### src/rtl/mem_request_arbiter.sv
// Round-robin arbiter sharing one memory request port between N_REQ requesters.
// An in-order ID FIFO records each accepted request's owner so responses route back to it.
module mem_request_arbiter #(
  parameter type REQ_T = logic [15:0],
  parameter type RSP_T = logic [7:0],
  parameter int  N_REQ = 2,
  parameter int  DEPTH = 4
) (
  input  logic                          clock,
  input  logic                          nreset,
  input  logic [N_REQ-1:0]              req_valid,
  output logic [N_REQ-1:0]              req_ready,
  input  logic [N_REQ*$bits(REQ_T)-1:0] req_data,
  output logic                          down_valid,
  input  logic                          down_ready,
  output logic [$bits(REQ_T)-1:0]       down_data,
  input  logic                          rsp_valid,
  output logic                          rsp_ready,
  input  logic [$bits(RSP_T)-1:0]       rsp_data,
  output logic [N_REQ-1:0]              out_rsp_valid,
  input  logic [N_REQ-1:0]              out_rsp_ready,
  output logic [$bits(RSP_T)-1:0]       out_rsp_data,
  output logic [$clog2(DEPTH+1)-1:0]    outstanding,
  output logic                          orphan_err
);

  localparam int RW  = $bits(REQ_T);
  localparam int IDW = $clog2(N_REQ);
  localparam int PW  = $clog2(DEPTH);
  localparam int CW  = $clog2(DEPTH + 1);
  localparam logic [CW-1:0] FULL_CNT = CW'(DEPTH);

  logic           r_down_valid;
  logic [RW-1:0]  r_down_data;
  logic [IDW-1:0] r_last;
  logic [IDW-1:0] r_id_mem [DEPTH];
  logic [PW-1:0]  r_wr_ptr;
  logic [PW-1:0]  r_rd_ptr;
  logic [CW-1:0]  r_count;
  logic           r_orphan;

  logic [RW-1:0]  w_req_arr [N_REQ];
  logic           w_load_en;
  logic           w_hi_found;
  logic           w_lo_found;
  logic [IDW-1:0] w_hi_idx;
  logic [IDW-1:0] w_lo_idx;
  logic           w_found;
  logic [IDW-1:0] w_grant;
  logic [RW-1:0]  w_grant_data;
  logic           w_accept;
  logic           w_empty;
  logic [IDW-1:0] w_head;
  logic           w_head_ready;
  logic           w_push;
  logic           w_pop;

  generate
    for (genvar gi = 0; gi < N_REQ; gi++) begin : g_unpack
      assign w_req_arr[gi] = req_data[gi*RW +: RW];
    end
  endgenerate

  assign w_load_en = (!r_down_valid || down_ready) && (r_count != FULL_CNT);

  // Requesters above r_last win over the wrapped-around ones; lowest index wins within each group.
  always_comb begin
    w_hi_found = 1'b0;
    w_lo_found = 1'b0;
    w_hi_idx   = '0;
    w_lo_idx   = '0;
    for (int i = N_REQ - 1; i >= 0; i--) begin
      if (req_valid[i]) begin
        if (IDW'(i) > r_last) begin
          w_hi_found = 1'b1;
          w_hi_idx   = IDW'(i);
        end else begin
          w_lo_found = 1'b1;
          w_lo_idx   = IDW'(i);
        end
      end
    end
    w_found = w_hi_found || w_lo_found;
    w_grant = w_hi_found ? w_hi_idx : w_lo_idx;
  end

  always_comb begin
    w_grant_data = '0;
    for (int i = 0; i < N_REQ; i++) begin
      if (w_grant == IDW'(i)) w_grant_data = w_req_arr[i];
    end
  end

  assign w_accept = w_load_en && w_found;
  assign w_empty  = (r_count == '0);
  assign w_head   = r_id_mem[r_rd_ptr];

  always_comb begin
    w_head_ready = 1'b0;
    for (int i = 0; i < N_REQ; i++) begin
      if (w_head == IDW'(i)) w_head_ready = out_rsp_ready[i];
    end
  end

  generate
    for (genvar gi = 0; gi < N_REQ; gi++) begin : g_ports
      assign req_ready[gi]     = w_accept && req_valid[gi] && (w_grant == IDW'(gi));
      assign out_rsp_valid[gi] = rsp_valid && !w_empty && (w_head == IDW'(gi));
    end
  endgenerate

  assign rsp_ready = !w_empty && w_head_ready;
  assign w_push    = w_accept;
  assign w_pop     = rsp_valid && rsp_ready;

  // A completed downstream handshake with no new accept (e.g. FIFO full) must still drain the register.
  always_ff @(negedge clock or negedge nreset) begin
    if (!nreset) begin
      r_down_valid <= 1'b0;
      r_down_data  <= '0;
      r_last       <= IDW'(N_REQ - 1);
      r_wr_ptr     <= '0;
      r_rd_ptr     <= '0;
      r_count      <= '0;
      r_orphan     <= 1'b0;
    end else begin
      if (w_accept) begin
        r_down_valid <= 1'b1;
        r_down_data  <= w_grant_data;
        r_last       <= w_grant;
      end else if (!r_down_valid || down_ready) begin
        r_down_valid <= 1'b0;
      end
      if (w_push) r_wr_ptr <= r_wr_ptr + 1'b1;
      if (w_pop)  r_rd_ptr <= r_rd_ptr + 1'b1;
      case ({w_push, w_pop})
        2'b10:   r_count <= r_count + 1'b1;
        2'b01:   r_count <= r_count - 1'b1;
        default: r_count <= r_count;
      endcase
      if (rsp_valid && w_empty) r_orphan <= 1'b1;
    end
  end

  always_ff @(negedge clock) begin
    if (w_push) r_id_mem[r_wr_ptr] <= w_grant;
  end

  assign down_valid   = r_down_valid;
  assign down_data    = r_down_data;
  assign out_rsp_data = rsp_data;
  assign outstanding  = r_count;
  assign orphan_err   = r_orphan;

endmodule

### config.mk
export PLATFORM = ihp-sg13g2
export DESIGN_NAME = mem_request_arbiter
export DESIGN_NICKNAME = d
export VERILOG_FILES = /design/src/rtl/mem_request_arbiter.sv
export SDC_FILE = /design/constraint.sdc
export NUM_CORES = 1
export LEC_CHECK = 0
export ABC_AREA = 1
export BUFFER_PORTS_ARGS = -buffer_cell sg13g2_buf_2
export CAP_MARGIN = 20
export CELL_PAD_IN_SITES_DETAIL_PLACEMENT = 1
export CELL_PAD_IN_SITES_GLOBAL_PLACEMENT = 1
export CORE_ASPECT_RATIO = 0.7
export CORE_UTILIZATION = 36
export CTS_BUF_LIST = sg13g2_buf_8
export DETAILED_ROUTE_END_ITERATION = 8
export GPL_ROUTABILITY_DRIVEN = 1
export GPL_TIMING_DRIVEN = 0
export PLACE_DENSITY_LB_ADDON = 0.1
export SKIP_LAST_GASP = 1
export SLEW_MARGIN = 5
export SYNTH_ARGS = -nofsm -noshare
export SYNTH_HDL_FRONTEND = slang
export SYNTH_SLANG_ARGS = --single-unit
### constraint.sdc
create_clock -name clock -period 1.1 [get_ports clock]
set_input_delay 0.165 -clock clock [delete_from_list [all_inputs] [get_ports clock]]
set_output_delay 0.165 -clock clock [all_outputs]
set_load 0.03 [all_outputs]
Word-level counts from Yosys, hierarchy flattened:

Memories as Yosys holds them, arrays and structs flattened.
Index checks and enable logic that the tools add are counted.

* flip-flop bits (word level): 26
* latch bits: 0
* bits in writable memories: 4
* bits in read-only memories: 0
* input bits: 48
* output and inout bits: 34
* word-level logic and storage cells: 51
* memories: 1

* $add $sub $neg: 4
* multipliers: 0
* divide/modulo/power cells: 0
* order comparisons: 1
* eq/ne operators: 3
* shifts and indexed selects: 0
* multiplexer cells: 14
* bitwise gates (word level): 2
* reduce and logical (&&, ||, !) cells: 19

Memories
* r_id_mem: words 4, width 1, read ports 1, clocked after Yosys merged registers in 0, write ports 1, line 36 `logic [IDW-1:0] r_id_mem [DEPTH];`

Operator list (count)
* two-way mux 16 bit: 1
* logical AND 1 bit: 12
* two-way mux 1 bit: 12
* case mux 3 bit (2 select lines): 1
* adder 2 x 1 -> 2 bit, second input constant: 2
* nonzero test 2 bit: 2
* adder 3 x 1 -> 3 bit, second input constant: 1
* zero test 3 bit: 1
* inequality test 3 bit, second input constant: 1
* subtractor 3 x 1 -> 3 bit, second input constant: 1
* == test 2 x 1 -> 1 bit, second input constant: 1
* == test 2 bit, second input constant: 1
* zero test 1 bit: 2
* logical OR 1 bit: 2
* inverter 1 bit: 2
* greater-than comparator 1 bit, first input constant: 1

Longest topological paths before layout:

* word-level depth: 8
* gate-level depth with buffers: 10
* mapped depth without buffers: 10

==> metrics.yaml <==
power_and_ir_drop:
  power_density_mw_per_mm2: 1490
  vdd_drop_max_v: 0.0118
  total_leakage_power_nw: 121
setup_path:
  required_ps: 940
  critical_path_cell_by_cell: "inv_4, nand2_2, nand3_1, buf_4, buf_1, buf_1, a21oi_2, buf_8"
  crit_arrival_ps: 1650
  crit_fanout: 4
  crit_path_top_delay_cell: "sg13g2_dfrbpq_2"
  setup.worst_path.start_class: "flop"
  worstSetupPathType: "reg -> out"
  worst_reg_to_reg_setup_slack_ps: -680
  cp_common_cell: "sg13g2_buf_1"
  slowest_delay_ps: 210
  endpoint_kind: "output port"
routing:
  drt_iter0_drc: 228
  route.vias.total: 2108
  drt-metal2-wl_um: 6660
  wire_per_inst_um: 36.0
  route.antenna.remaining_nets: 0
  route.final.wire_length_um: 12800
  metal3_wirelength_um: 4900
  metal4WireLength_um: 1240
  detail_route.vias_per_cell: 5.90
  route.detailed.drc: 0
  detail_route.first_pass.iterations: 4
global_routing:
  grt_util_metal2: 0.286
  global_route.usage.total: 0.101
  grt_pass1_vias: 1944
  grt_antenna_before_repair: 0
  grt_first_pass_wirelength_um: 15500
  grtUsagemetal3: 0.140
  grt.busiest_layer: "Metal2"
  grt-ovfl-total: 0
  global_route.usage.metal4: 0
  grt_start_max_net_pins: 9
status:
  failed_checks: "negative setup slack"
  outcome: "finished with violations"
clock_tree:
  numClockSinks: 30
  h-tree-depth: 3
  clock_latency_ps: 230
  clkTransAtPathRegs_ps: 20
  tritoncts.num_buffers: 9
  clock_tree.root_cell: "sg13g2_buf_8"
  cts-hold-fix-buffers: 0
  tritoncts: "built"
  max-clock-path-buffers: 2
synthesis:
  post-synth-top-area-cell: "sg13g2_dfrbpq_1"
  synth_commonest_cells: "sg13g2_dfrbpq_1, sg13g2_inv_1, sg13g2_o21ai_1"
  total_of_warnings_raised_by_yosys: 1
  yosys.cell_count.top_type: "sg13g2_dfrbpq_1"
  postSynth.topFlopCell: "sg13g2_dfrbpq_1"
  synth.area.top_cells: "sg13g2_dfrbpq_1, sg13g2_o21ai_1, sg13g2_a22oi_1"
  post_synth_num_cell_types: 21
  post_synth_instance_area_mm2: 0.00268
  avgSynthCellArea_um2: 15.9
  yosys_register_bits: 30
  post-synth-top-area-fraction: 0.549
  netlist_instances: 169
  synth-seq-area-share: 0.549
die:
  design.core.area_mm2: 0.00699
  chipWidth_um: 138
  std_cell_rows: 18
  nWellTaps: 0
  start_util: 0.383
  die_h_um: 107
  design.die.area_mm2: 0.0148
  io_pins: 82
sta:
  tightestPinTransition_ps: 204
  fin_clk_skew_ps: 24.6
  crit_path_setup_slack_layout_ps: -720
  hold-worst-slack_ps: 314
  setup_viol: 55
  fanout_violations: 0
  grt_setup_unrepaired: "yes"
  timing.slew.headroom: 0.919
  finalHoldViolations: 0
  number_of_slew_limit_violations_in_the_final_report: 0
min_path:
  timing.hold.worst.class: "reg -> reg"
cells_and_area:
  drive_above_1_share: 0.445
  area_growth_pct: 97.0
  finish.net_count: 405
  antenna_cells: 0
placed_design:
  dp_hpwl_um: 5480
  pre_cts_slack_ps: -898
  gp_congestion: 0.550
  io_buffers: 73
job:
  max_cap_viol_count: 0
power breakdown:
part | switching (W) | total (W) | internal, W
logic | 0.00179 | 0.00396 | 0.00217
registers | 0.000316 | 0.00258 | 0.00226
clock network | 0.000658 | 0.00135 | 0.000695
total | 0.00276 | 0.00789 | 0.00513
layout by cell type (no fill, tap or decap), drive strengths merged, types with 5 or more instances in the layout:
master    n
inv      64
a22oi    17
buf     166
xnor2     5
o21ai    22
nand2    22
nor2      7
nand3    10
dfrbpq   30
cell families (layout without fill, tap and decap cells):
family	count (synthesis)	after routing	share of synthesized area
and+or+nand+nor	45	45	0.146
buffers and inverters	45	230	0.117
AOI/OAI and AO/OA	42	42	0.153
DFF	30	30	0.549
xor gates and xnor gates	6	6	0.0325
other	1	4	0.00271
critical path: cells and delay by family, from the launching register on:
| family | cells | cell delay (ps) |
|---|---|---|
| compound gates | 1 | 100 |
| flops | 1 | 210 |
| buf+inv | 5 | 420 |
| simple gates | 2 | 160 |
state kept, by name, summed over array words and instances, names as in the netlist:
register	count
r_wr_ptr	2
orphan_err	1
down_valid	1
r_last	1
down_data	16
r_rd_ptr	2
r_id_mem	4
outstanding	3
routing by layer:
layer | up-vias | part of all wire
Metal4 | 4 | 0.096
Metal1 | 942 | -
Metal3 | 131 | 0.38
Metal5 | - | 0.0033
Metal2 | 1031 | 0.52
through the flow:
step                      TNS, ps  instances   util  total power [W]  area [um^2]
after floorplan            -10070        172      -          0.00379         2800
after global placement     -19910        245  0.495          0.00438         3460
after detailed placement   -25250        253  0.504          0.00446         3520
after CTS                  -15700        336  0.705          0.00693         4930
after global routing       -23330        357  0.755          0.00824         5280
final                      -20310        357  0.755          0.00789         5280
layout make-up:
class,count,area [um^2]
Clock inverter,32,174
Clock buffer,9,212
Multi-Input combinational cell,93,933
Sequential cell,30,1510
Tie cell,4,29.0
Fill cell,445,1710
Inverter,32,216
Timing Repair Buffer,145,2030
Buffer,12,174
path summary, 6_finish.rpt:
check                             from                to  cells after the start
setup reg to reg           r_rd_ptr[0]    outstanding[1]                     19
max in group asynchronous       nreset     down_data[14]                      3
hold reg to reg            r_rd_ptr[0]       r_rd_ptr[0]                      1
hold / removal             r_rd_ptr[0]       r_rd_ptr[0]                      1
min in group asynchronous       nreset       r_wr_ptr[1]                      2
setup / recovery           r_rd_ptr[0]  out_rsp_valid[0]                      8
what timing repair did:
item,in CTS,in global routing
setup buffers,47,27
resized for setup,113,18
endpoints found under the setup margin,71,55
pin swaps,19,16
No activity file was read; power rests on OpenSTA's default activity.
